## src/rtl/operand_fetch_stage_pkg.sv

```systemverilog
// Shared widths and the operand bundle handed from operand fetch to execute.
package operand_fetch_stage_pkg;

  localparam int XLEN  = 32;
  localparam int NREG  = 32;
  localparam int PC_W  = 32;
  localparam int REG_W = 5;

  typedef logic [REG_W-1:0] reg_idx_t;

  localparam reg_idx_t ZERO_REG = 5'd0;

  typedef struct packed {
    logic [XLEN-1:0] op1;
    logic [XLEN-1:0] op2;
    reg_idx_t        rd;
    logic            rd_we;
    logic [PC_W-1:0] pc;
  } bundle_t;

endpackage

```

## src/rtl/operand_fetch_stage_reg_scoreboard.sv

```systemverilog
// Pending-write bit per architectural register; set on issue, cleared by writeback or flush.
// Combinational lookups for three addresses; a same-cycle set beats any clear.
module reg_scoreboard
  import operand_fetch_stage_pkg::*;
(
  input  logic     clk,
  input  logic     reset,
  input  logic     set_en,
  input  reg_idx_t set_rd,
  input  logic     clr_en,
  input  reg_idx_t clr_rd,
  input  logic     fl_en,
  input  reg_idx_t fl_rd,
  input  reg_idx_t rd_a1,
  input  reg_idx_t rd_a2,
  input  reg_idx_t rd_a3,
  output logic     pend_a1,
  output logic     pend_a2,
  output logic     pend_a3
);

  logic [NREG-1:0] pend_q;
  logic [NREG-1:0] pend_d;

  always_comb begin
    pend_d = pend_q;
    if (clr_en) pend_d[clr_rd] = 1'b0;
    if (fl_en)  pend_d[fl_rd]  = 1'b0;
    if (set_en) pend_d[set_rd] = 1'b1;
    pend_d[ZERO_REG] = 1'b0;
  end

  always_ff @(posedge clk or posedge reset) begin
    if (reset) pend_q <= '0;
    else       pend_q <= pend_d;
  end

  assign pend_a1 = pend_q[rd_a1];
  assign pend_a2 = pend_q[rd_a2];
  assign pend_a3 = pend_q[rd_a3];

endmodule

```

## src/rtl/operand_fetch_stage.sv

```systemverilog
// Operand fetch: RAW/WAW stall via scoreboard, registered bundle out, 1-cycle latency, holds until out_ready.
// BYPASS_EN enables writeback-to-operand forwarding and lets a reader issue in the writeback cycle.
module operand_fetch_stage
  import operand_fetch_stage_pkg::*;
(
  input  logic            clk,
  input  logic            reset,
  input  logic            in_valid,
  output logic            in_ready,
  input  logic [4:0]      in_rs1,
  input  logic [4:0]      in_rs2,
  input  logic [4:0]      in_rd,
  input  logic            in_rd_we,
  input  logic [PC_W-1:0] in_pc,
  output logic [4:0]      rf_a1,
  output logic [4:0]      rf_a2,
  input  logic [XLEN-1:0] rf_rd1,
  input  logic [XLEN-1:0] rf_rd2,
  input  logic            wb_valid,
  input  logic [4:0]      wb_rd,
  input  logic [XLEN-1:0] wb_data,
  input  logic            flush,
  output logic            out_valid,
  input  logic            out_ready,
  output logic [XLEN-1:0] out_op1,
  output logic [XLEN-1:0] out_op2,
  output logic [4:0]      out_rd,
  output logic            out_rd_we,
  output logic [PC_W-1:0] out_pc
);

  logic    out_valid_q, out_valid_d;
  bundle_t bundle_q, bundle_d;
  logic    pend_rs1, pend_rs2, pend_rd;
  logic    haz_rs1, haz_rs2, haz_waw;
  logic    accept;
  logic [XLEN-1:0] op1, op2;

  assign rf_a1 = in_rs1;
  assign rf_a2 = in_rs2;

  reg_scoreboard u_sb (
    .clk     (clk),
    .reset   (reset),
    .set_en  (accept & in_rd_we & (in_rd != ZERO_REG)),
    .set_rd  (in_rd),
    .clr_en  (wb_valid),
    .clr_rd  (wb_rd),
    .fl_en   (flush & out_valid_q & bundle_q.rd_we),
    .fl_rd   (bundle_q.rd),
    .rd_a1   (in_rs1),
    .rd_a2   (in_rs2),
    .rd_a3   (in_rd),
    .pend_a1 (pend_rs1),
    .pend_a2 (pend_rs2),
    .pend_a3 (pend_rd)
  );

`ifdef BYPASS_EN
  // A writeback landing this cycle resolves the hazard; its data is forwarded.
  logic byp_rs1, byp_rs2, byp_rd;
  assign byp_rs1 = wb_valid & (wb_rd == in_rs1);
  assign byp_rs2 = wb_valid & (wb_rd == in_rs2);
  assign byp_rd  = wb_valid & (wb_rd == in_rd);
  assign haz_rs1 = (in_rs1 != ZERO_REG) & pend_rs1 & ~byp_rs1;
  assign haz_rs2 = (in_rs2 != ZERO_REG) & pend_rs2 & ~byp_rs2;
  assign haz_waw = in_rd_we & pend_rd & ~byp_rd;
`else
  logic unused_wb_data;
  assign unused_wb_data = ^wb_data;
  assign haz_rs1 = (in_rs1 != ZERO_REG) & pend_rs1;
  assign haz_rs2 = (in_rs2 != ZERO_REG) & pend_rs2;
  assign haz_waw = in_rd_we & pend_rd;
`endif

  assign in_ready = ~flush & ~(haz_rs1 | haz_rs2 | haz_waw) & (~out_valid_q | out_ready);
  assign accept   = in_valid & in_ready;

  always_comb begin
    op1 = '0;
    op2 = '0;
    if (in_rs1 != ZERO_REG) begin
`ifdef BYPASS_EN
      op1 = byp_rs1 ? wb_data : rf_rd1;
`else
      op1 = rf_rd1;
`endif
    end
    if (in_rs2 != ZERO_REG) begin
`ifdef BYPASS_EN
      op2 = byp_rs2 ? wb_data : rf_rd2;
`else
      op2 = rf_rd2;
`endif
    end
  end

  always_comb begin
    out_valid_d = out_valid_q;
    bundle_d    = bundle_q;
    if (flush) begin
      out_valid_d = 1'b0;
    end else if (accept) begin
      out_valid_d    = 1'b1;
      bundle_d.op1   = op1;
      bundle_d.op2   = op2;
      bundle_d.rd    = in_rd;
      bundle_d.rd_we = in_rd_we;
      bundle_d.pc    = in_pc;
    end else if (out_ready) begin
      out_valid_d = 1'b0;
    end
  end

  always_ff @(posedge clk or posedge reset) begin
    if (reset) begin
      out_valid_q <= 1'b0;
      bundle_q    <= '0;
    end else begin
      out_valid_q <= out_valid_d;
      bundle_q    <= bundle_d;
    end
  end

  assign out_valid = out_valid_q;
  assign out_op1   = bundle_q.op1;
  assign out_op2   = bundle_q.op2;
  assign out_rd    = bundle_q.rd;
  assign out_rd_we = bundle_q.rd_we;
  assign out_pc    = bundle_q.pc;

endmodule
```

## config.mk

```make
export PLATFORM = ihp-sg13g2
export DESIGN_NAME = operand_fetch_stage
export DESIGN_NICKNAME = d
export VERILOG_FILES = /design/src/rtl/operand_fetch_stage_pkg.sv /design/src/rtl/operand_fetch_stage_reg_scoreboard.sv /design/src/rtl/operand_fetch_stage.sv
export SDC_FILE = /design/constraint.sdc
export NUM_CORES = 1
export LEC_CHECK = 0
export BUFFER_PORTS_ARGS = -buffer_cell sg13g2_buf_2
export CAP_MARGIN = 20
export CORE_UTILIZATION = 40
export CTS_BUF_LIST = sg13g2_buf_4 sg13g2_buf_8
export CTS_CLUSTER_SIZE = 8
export DETAILED_ROUTE_END_ITERATION = 6
export HOLD_SLACK_MARGIN = 0.02
export PLACE_DENSITY = 0.66
export SLEW_MARGIN = 20
export SYNTH_ARGS = -nofsm -noshare
export SYNTH_HDL_FRONTEND = slang
export SYNTH_HIERARCHICAL = 1
export SYNTH_SLANG_ARGS = --single-unit
```

## constraint.sdc

```tcl
create_clock -name clk -period 3.25 [get_ports clk]
set_input_delay 0.65 -clock clk [delete_from_list [all_inputs] [get_ports clk]]
set_output_delay 0.65 -clock clk [all_outputs]
set_load 0.005 [all_outputs]
```

==> out/qor.csv, run 1 <==
stage,metric,value,unit
setup_path,worstSetupPathType,primary input to primary output,
power,vdd_drop_max,5.66,mV
global_route,grt_antenna_before_repair,0,
flow_run,cap_violations,0,
floorplan,die_h,215,um
power,pwr-share-comb,16.6,%
setup_path,start_kind,primary input,
placed_design,dp_cells,994,
global_route,overflow,0,
power,pwr-share-clk,30.4,%
floorplan,die_x,215,um
final_layout,final_cells,1049,
setup_path,worstPathMaxFanout,8,
placed_design,hpwl,27200,um
routing,wl_metal3,15900,um
sta,relSlewSlack,81.0,%
power,power_density,337,nW/um^2
sta,worst_pin_slew,0.477,ns
floorplan,die_area,46000,um^2
sta,skew,0.0139,ns
sta,setup_viol,0,
final_layout,post-route-util,50.7,%
routing,viasPerCell,6.31,
clock_network,numClockSinks,134,
setup_path,cpMostUsedCell,buf_2,
sta,slew_viol_final,0,
setup_path,worst-path-buf-inv,5,
sta,grt_setup_unrepaired,false,
routing,via_count,6621,
routing,drt_pass1_iterations,4,
synthesis,synth_flop_cell,dfrbpq_1,
global_route,grt_pass1_vias,6702,
clock_network,clk_pin_slew,0.03,ns
final_layout,fillerInstances,1834,
status,status,finished with violations,
sta,worst_slack,0.424,ns
global_route,grt_usage,9.47,%
floorplan,initial_core_util,40.6,%
power,p_leak,1.08,uW
routing,routedWlPerCell,32.2,um
final_layout,area_delta_synth_final,24.9,%
power,p_sw_share,20.8,%
clock_network,postCtsHoldBufs,0,
sta,drv_fanout,1,
floorplan,core_area,31800,um^2
synthesis,synth.avg_cell_area,17.6,um^2
sta,finalHoldViolations,0,
synthesis,synth_nets,887,
floorplan,nWellTaps,0,
global_route,grt_max_degree,17,
clock_network,htreeDepth,5,
synthesis,netlist.area_leader.share,50.9,%
sta,max_freq,354,MHz
sta,tns,0,ns
clock_network,cts_resized,0,
worst_hold_path,hp-class,flip-flop to flip-flop,
routing,wl_metal2,16600,um
clock_network,cts_tree,done,
sta,min_period,2.83,ns
setup_path,path_delay_family,buffers and inverters,
final_layout,nets,1200,
routing,wl_metal4,1150,um
placed_design,io_buffers,236,
synthesis,synthCells,732,
routing,drc_errors,0,
global_route,grt_pass1_wl,48900,um
routing,topRoutingLayerUsed,Metal5,
floorplan,rows,47,
final_layout,antenna_cells,0,
placed_design,place_ws,0.286,ns
setup_path,endpoint_kind,primary output,
clock_network,clkLatencyLatePin,0.31,ns
sta,hold_slack,0.297,ns
clock_network,numCtsBuffers,49,
status,violations,fanout limit,
routing,ant_nets,0,
setup_path,critical_path_arrival,2.18,ns
synthesis,ys_top_cells_by_area,"dfrbpq_1 51%, o21ai_1 9.1%, mux2_1 7.7%, nand4_1 5.7%, inv_1 3.2%",
final_layout,most-common-layout-cells,"241 x buf_2, 134 x dfrbpq_1, 130 x o21ai_1",
clock_network,cts_root_buffer,buf_8,
sta,final.period_utilization,86.9,%
setup_path,cp_slowest_cell,mux4_1,
floorplan,ios,269,
setup_path,cp_slowest_stage_delay,0.27,ns
synthesis,yosysSeqAreaShare,50.9,%
synthesis,synth_cell_types,30,
power,p_sw,1130,uW
routing,totalWireLength,33800,um
synthesis,ys_seq_elements,134,
clock_network,clockBufferDepth,3,
setup_path,cp_cell_sequence,buf_2 > buf_2 > mux4_1 > nor2_1 > nor4_1 > or4_1 > inv_1 > a21o_1 > buf_1 > and4_1 > buf_2,
clock_network,cts_setup_buffers,0,
final_layout,final_common_cell,buf_2,
synthesis,yosys_warnings,4,
synthesis,synth_area_leader_cell,dfrbpq_1,
placed_design,place_congestion,0.540,
setup_path,critPathRequiredTime,2.60,ns
power,power_frac_seq,53.0,%
synthesis,syn_area,12900,um^2
final_layout,drive_above_1_share,28.6,%
power,internal_power,4300,uW
routing,dr.first_iter.drc_count,434,
[cells by family (layout without fill, tap and decap cells)]
logic type,Yosys count,after routing,synth area share (%)
AO/OA/AOI/OAI,141,141,10.1
buffers and inverters,138,455,9.16
flip-flops,134,134,50.9
multiplexers,71,71,11.6
AND/OR/NAND/NOR,248,248,18.2
[synthesized netlist by cell type (10+ instances only)]
master	count
dfrbpq_1	134
o21ai_1	130
inv_1	75
nand4_1	68
mux2_1	55
nand2_1	41
buf_1	39
nor2_1	36
nor2b_1	20
nand2b_1	18
nand3_1	15
nor3_1	15
nor4_1	11
buf_2	10
mux4_1	10
[area by class of cell]
type | instances | area [um^2] | area share [%]
Sequential cell | 134 | 6560 | 40.7
Multi-Input combinational cell | 460 | 5150 | 32.0
Timing Repair Buffer | 325 | 2800 | 17.4
Clock buffer | 49 | 1160 | 7.17
Inverter | 75 | 408 | 2.53
Clock inverter | 6 | 32.7 | 0.203
[sequential cells by signal, indices dropped and copies added, names as in the netlist]
register     flops
out_valid        1
out_pc          32
out_rd           5
out_rd_we        1
u_sb/pend_q     31
out_op1         32
out_op2         32
[path summary, 6_finish.rpt]
kind | start | depth (start not counted) | endpoint | slack [ns]
setup / recovery | in_rs2[0] | 11 | in_ready | 0.42
hold reg to reg | out_op2[20] | 2 | out_op2[20] | 0.30
max in group asynchronous | reset | 5 | out_pc[30] | 1.80
min in group asynchronous | reset | 2 | u_sb/pend_q[25] | 0.62
setup reg to reg | u_sb/pend_q[7] | 12 | u_sb/pend_q[29] | 1.02
hold / removal | out_op2[20] | 2 | out_op2[20] | 0.30
[metal layers]
| layer | GRT usage [%] | vias to the layer above |
|---|---|---|
| Metal5 | 0 | - |
| Metal4 | 0.115 | 2 |
| Metal3 | 15.9 | 190 |
| Metal2 | 22.4 | 3112 |
| Metal1 | - | 3317 |
[tightest hold or removal path, stage by stage, from the launching register on]
cell      delay, ns
dfrbpq_1       0.17
inv_1          0.03
o21ai_1        0.05
[metrics by stage]
stage                     area (um^2)  power, uW
after floorplan                 12900       3300
after global placement          14900       3780
after detailed placement        14900       3790
after CTS                       16100       5450
after global routing            16100       5630
final                           16100       5430
[power by group through the flow]
| stage | logic, uW | clock network, uW | registers, uW |
|---|---|---|---|
| 5_1_grt | 980 | 1740 | 2910 |
| 2_1_floorplan | 414 | 0 | 2890 |
| 4_1_cts | 904 | 1660 | 2880 |
| 3_5_place_dp | 897 | 0 | 2900 |
| 6_report | 900 | 1650 | 2880 |
| 3_3_place_gp | 894 | 0 | 2880 |
Power figures use the tool's default switching activity.
==> run 2: changes to the inputs <==
--- a/config.mk
+++ b/config.mk
@@ -7,6 +7,7 @@
 export LEC_CHECK = 0
 export BUFFER_PORTS_ARGS = -buffer_cell sg13g2_buf_2
 export CAP_MARGIN = 20
+export CORE_MARGIN = 17
 export CORE_UTILIZATION = 40
 export CTS_BUF_LIST = sg13g2_buf_4 sg13g2_buf_8
 export CTS_CLUSTER_SIZE = 8
==> constraint.sdc (replaced) <==
create_clock -name clk -period 3.25 [get_ports clk]
set_input_delay 0.1625 -clock clk [delete_from_list [all_inputs] [get_ports clk]]
set_output_delay 0.1625 -clock clk [all_outputs]
set_load 0.005 [all_outputs]
==> out/qor.csv, run 2 (synthesis results as in run 1) <==
stage,metric,value,unit
routing,viasPerCell,6.31,
sta,worst_slack,0.815,ns
clock_network,numCtsBuffers,49,
setup_path,endpoint_kind,flip-flop,
routing,via_count,6793,
clock_network,clk_pin_slew,0.02,ns
routing,drt_pass1_iterations,4,
routing,totalWireLength,35100,um
floorplan,die_h,214,um
clock_network,cts_setup_buffers,0,
final_layout,fillerInstances,1779,
setup_path,start_kind,primary input,
global_route,grt_max_degree,17,
final_layout,multi_input_area,5150,um^2
global_route,overflow,0,
clock_network,numClockSinks,134,
power,finalPower,5480,uW
sta,setup_viol,0,
placed_design,place_ws,0.595,ns
status,violations,fanout limit,
clock_network,cts_tree,done,
clock_network,cts_resized,0,
setup_path,worstPathMaxFanout,8,
global_route,grt_antenna_before_repair,0,
placed_design,hpwl,27200,um
floorplan,die_x,214,um
final_layout,post-route-util,52.0,%
sta,max_freq,411,MHz
sta,finalHoldViolations,0,
routing,ant_nets,0,
clock_network,clockBufferDepth,3,
sta,min_period,2.43,ns
final_layout,area_delta_synth_final,28.2,%
worst_hold_path,hp-class,primary input to flip-flop,
power,power_density,331,nW/um^2
placed_design,place_congestion,0.546,
clock_network,htreeDepth,5,
final_layout,seq_area,6560,um^2
sta,relSlewSlack,79.7,%
power,vdd_drop_max,3.59,mV
sta,skew,0.0101,ns
floorplan,ios,269,
status,status,finished with violations,
final_layout,antenna_cells,0,
floorplan,rows,47,
setup_path,worstSetupPathType,primary input to flip-flop,
sta,final.period_utilization,74.9,%
sta,slew_viol_final,0,
global_route,grt_pass1_vias,6846,
placed_design,io_buffers,236,
power,p_leak,1.06,uW
setup_path,critPathRequiredTime,3.42,ns
floorplan,initial_core_util,40.6,%
floorplan,core_area,31800,um^2
clock_network,cts_root_buffer,buf_8,
sta,tns,0,ns
final_layout,most-common-layout-cells,"236 x buf_2, 134 x dfrbpq_1, 130 x o21ai_1",
global_route,grt_usage,9.76,%
sta,worst_pin_slew,0.510,ns
clock_network,clkLatencyLatePin,0.30,ns
routing,routedWlPerCell,32.6,um
setup_path,critical_path_arrival,2.60,ns
flow_run,cap_violations,0,
sta,hold_slack,0.0376,ns
floorplan,die_area,45600,um^2
routing,dr.first_iter.drc_count,451,
routing,drc_errors,0,
sta,drv_fanout,1,
floorplan,nWellTaps,0,
sta,grt_setup_unrepaired,false,
global_route,grt_pass1_wl,50300,um
final_layout,final_common_cell,buf_2,
final_layout,nets,1227,
final_layout,drive_above_1_share,27.5,%
[run 2: cell count changes in the layout (fill, tap and decap cells not counted)]
cell           before  now
buf_1              84   89
dlygate4sd3_1       0   26
buf_2             241  236
buf_4               0    1
[run 2: where the power goes]
part	switching [uW]	internal, uW	total [uW]
registers	159	2740	2900
logic	452	473	926
clock network	551	1110	1660
[run 2: final timing paths]
kind / end / slack, ns / cells past startpoint / start
max: u_sb/pend_q[29] / 0.82 / 14 / in_rd[0]
min: out_op2[26] / 0.04 / 3 / rf_rd2[26]
max reg2reg: u_sb/pend_q[29] / 0.92 / 12 / u_sb/pend_q[23]
min reg2reg: out_op1[29] / 0.30 / 2 / out_op1[29]
max in group asynchronous: out_pc[23] / 2.14 / 6 / reset
min in group asynchronous: u_sb/pend_q[11] / 0.14 / 2 / reset
[run 2: worst max-delay path, stage by stage]
cell     delay, ns
buf_2         0.11
buf_1         0.25
mux4_1        0.33
nand2_1       0.06
a21oi_1       0.06
or4_1         0.20
a21oi_1       0.12
and3_1        0.15
nand3_1       0.26
nor2_1        0.17
nand2_1       0.07
nor2_1        0.36
nand4_1       0.23
o21ai_1       0.07
[run 2: stage by stage]
| step | cells | cell area, um^2 |
|---|---|---|
| global placement | 995 | 14900 |
| CTS | 1069 | 16400 |
| floorplan | 732 | 12900 |
| global route | 1076 | 16500 |
| detailed placement | 995 | 14900 |
| finish | 1076 | 16500 |
[run 2: final cells by class]
type	count	area share [%]
clock inverters	6	0.197
flip-flops and latches	134	39.7
multi-input cells	460	31.2
clock buffers	49	6.99
inverters	75	2.47
repair buffers	352	19.5
[run 2: what timing repair did]
action / CTS / global route
hold endpoints to repair: 19 / 7
hold buffers: 19 / 7
setup endpoints to repair: 0 / 0
[run 2: metal layers]
metal,GRT usage (%),wire length (um),part of all wire [%],vias to the layer above
Metal1,-,-,-,3357
Metal2,23.2,17600,50,3268
Metal3,16.2,16300,46,164
Metal4,0.349,1100,3.1,4
Metal5,0,46,0.13,-
==> run 3: changes to the inputs <==
==> constraint.sdc (replaced) <==
create_clock -name clk -period 2.3 [get_ports clk]
set_input_delay 0.115 -clock clk [delete_from_list [all_inputs] [get_ports clk]]
set_output_delay 0.115 -clock clk [all_outputs]
set_load 0.005 [all_outputs]
==> out/qor.csv, run 3 (synthesis results as in run 1) <==
stage,metric,value,unit
status,status,finished with violations,
status,violations,fanout limit,
routing,routedWlPerCell,33.4,um
worst_hold_path,hp-class,primary input to flip-flop,
setup_path,cp_cell_sequence,mux2_1 > a221oi_1 > nor4_1 > or4_1 > a21oi_1 > and3_1 > nand3_1 > nor2_1 > nor2b_1 > nor2b_2 > nand4_1 > o21ai_1,
setup_path,rrSetupSlack,0.24,ns
placed_design,io_buffers,236,
final_layout,post-route-util,56.1,%
floorplan,rows,47,
setup_path,endpoint_kind,flip-flop,
power,internal_power,6180,uW
routing,ant_nets,0,
final_layout,final_common_cell,buf_2,
routing,viasPerCell,6.46,
final_layout,nets,1305,
power,vdd_drop_max,8.38,mV
setup_path,cp_slowest_stage_delay,0.23,ns
power,p_sw,1710,uW
placed_design,place_congestion,0.543,
placed_design,hpwl,27000,um
clock_network,numCtsBuffers,49,
setup_path,worstSetupPathType,flip-flop to flip-flop,
setup_path,path_delay_family,simple AND/OR/NAND/NOR gates,
power,pwr-share-clk,30.0,%
setup_path,worst-path-buf-inv,0,
clock_network,clockBufferDepth,3,
sta,max_freq,486,MHz
flow_run,cap_violations,0,
power,p_sw_share,21.7,%
sta,finalHoldViolations,0,
sta,worst_pin_slew,0.485,ns
clock_network,postCtsHoldBufs,97,
final_layout,drive_above_1_share,26.9,%
setup_path,worstPathMaxFanout,7,
final_layout,multi_input_area,5150,um^2
clock_network,htreeDepth,5,
final_layout,fin_area,17800,um^2
floorplan,nWellTaps,0,
sta,skew,0.00893,ns
sta,final.period_utilization,89.5,%
clock_network,clkLatencyLatePin,0.30,ns
final_layout,fillerInstances,1649,
power,power_frac_seq,51.9,%
sta,grt_setup_unrepaired,false,
clock_network,cts_tree,done,
clock_network,cts_resized,0,
final_layout,most-common-layout-cells,"248 x buf_2, 134 x dfrbpq_1, 130 x o21ai_1",
floorplan,die_x,214,um
floorplan,die_h,214,um
routing,dr.first_iter.drc_count,434,
setup_path,cp_num_cells,12,
power,p_leak,1.02,uW
global_route,grt_pass1_vias,7212,
sta,tns,0,ns
power,pwr-share-comb,18.2,%
global_route,grt_max_degree,17,
final_layout,seq_area,6560,um^2
clock_network,numClockSinks,134,
clock_network,cts_root_buffer,buf_8,
setup_path,cp_slowest_cell,or4_1,
routing,totalWireLength,38500,um
global_route,grt_pass1_wl,55600,um
floorplan,initial_core_util,40.6,%
routing,drt_pass1_iterations,5,
setup_path,critical_path_arrival,2.22,ns
sta,min_period,2.06,ns
setup_path,r2r_cells,12,
floorplan,ios,269,
setup_path,critPathRequiredTime,2.46,ns
setup_path,start_kind,flip-flop,
floorplan,die_area,45600,um^2
floorplan,core_area,31800,um^2
placed_design,place_ws,0.0518,ns
sta,setup_viol,0,
final_layout,area_delta_synth_final,38.3,%
clock_network,cts_setup_buffers,0,
sta,slew_viol_final,0,
worst_hold_path,hold_depth,2,
routing,drc_errors,0,
global_route,grt_antenna_before_repair,0,
placed_design,placed_area,15100,um^2
routing,via_count,7453,
global_route,overflow,0,
global_route,grt_usage,10.9,%
sta,drv_fanout,1,
sta,worst_slack,0.242,ns
sta,relSlewSlack,80.7,%
final_layout,antenna_cells,0,
clock_network,clk_pin_slew,0.03,ns
power,power_density,442,nW/um^2
run 3: changes by cell type in the layout (fill, tap and decap cells not counted):
cell / delta
dlygate4sd3_1: +72
buf_2: +12
buf_1: -9
buf_8: +4
buf_4: -1
run 3: layer usage:
| layer | vias to the layer above | global-route usage, % | wire (um) |
|---|---|---|---|
| Metal5 | - | 0.0923 | 138 |
| Metal4 | 10 | 0.659 | 2060 |
| Metal3 | 323 | 17.2 | 17300 |
| Metal2 | 3598 | 26.8 | 19100 |
| Metal1 | 3522 | - | - |
run 3: final timing paths:
| kind | from | endpoint |
|---|---|---|
| setup / recovery | u_sb/pend_q[2] | u_sb/pend_q[28] |
| hold / removal | in_rd[3] | out_rd[3] |
| setup reg to reg | u_sb/pend_q[2] | u_sb/pend_q[28] |
| hold reg to reg | out_op2[29] | out_op2[29] |
| max in group asynchronous | reset | out_pc[28] |
| min in group asynchronous | reset | u_sb/pend_q[2] |
run 3: layout make-up:
cell class	instances	share of cell area [%]
Sequential cell	134	36.8
Clock buffer	49	6.48
Multi-Input combinational cell	460	28.9
Timing Repair Buffer	430	25.4
Clock inverter	6	0.183
Inverter	75	2.29
run 3: through the flow:
stage	hold slack [ns]	total power (uW)	std cells
2_1_floorplan	0.197	4660	732
4_1_cts	0.0255	7820	1153
5_1_grt	0.0877	8160	1154
3_3_place_gp	0.282	5350	1001
3_5_place_dp	0.287	5360	1001
6_report	0.107	7890	1154
run 3: power groups by stage:
stage                     Clock (uW)  Combinational, uW  Sequential [uW]
after floorplan                    0                585             4080
after global placement             0               1280             4070
after detailed placement           0               1270             4090
after CTS                       2360               1390             4070
after global routing            2490               1540             4130
final                           2360               1430             4090
run 3: worst reg2reg max path, stage by stage, from the launching register on:
cell	delay (ns)
dfrbpq_1	0.21
mux2_1	0.13
a221oi_1	0.14
nor4_1	0.07
or4_1	0.23
a21oi_1	0.11
and3_1	0.18
nand3_1	0.14
nor2_1	0.13
nor2b_1	0.15
nor2b_2	0.23
nand4_1	0.15
o21ai_1	0.06
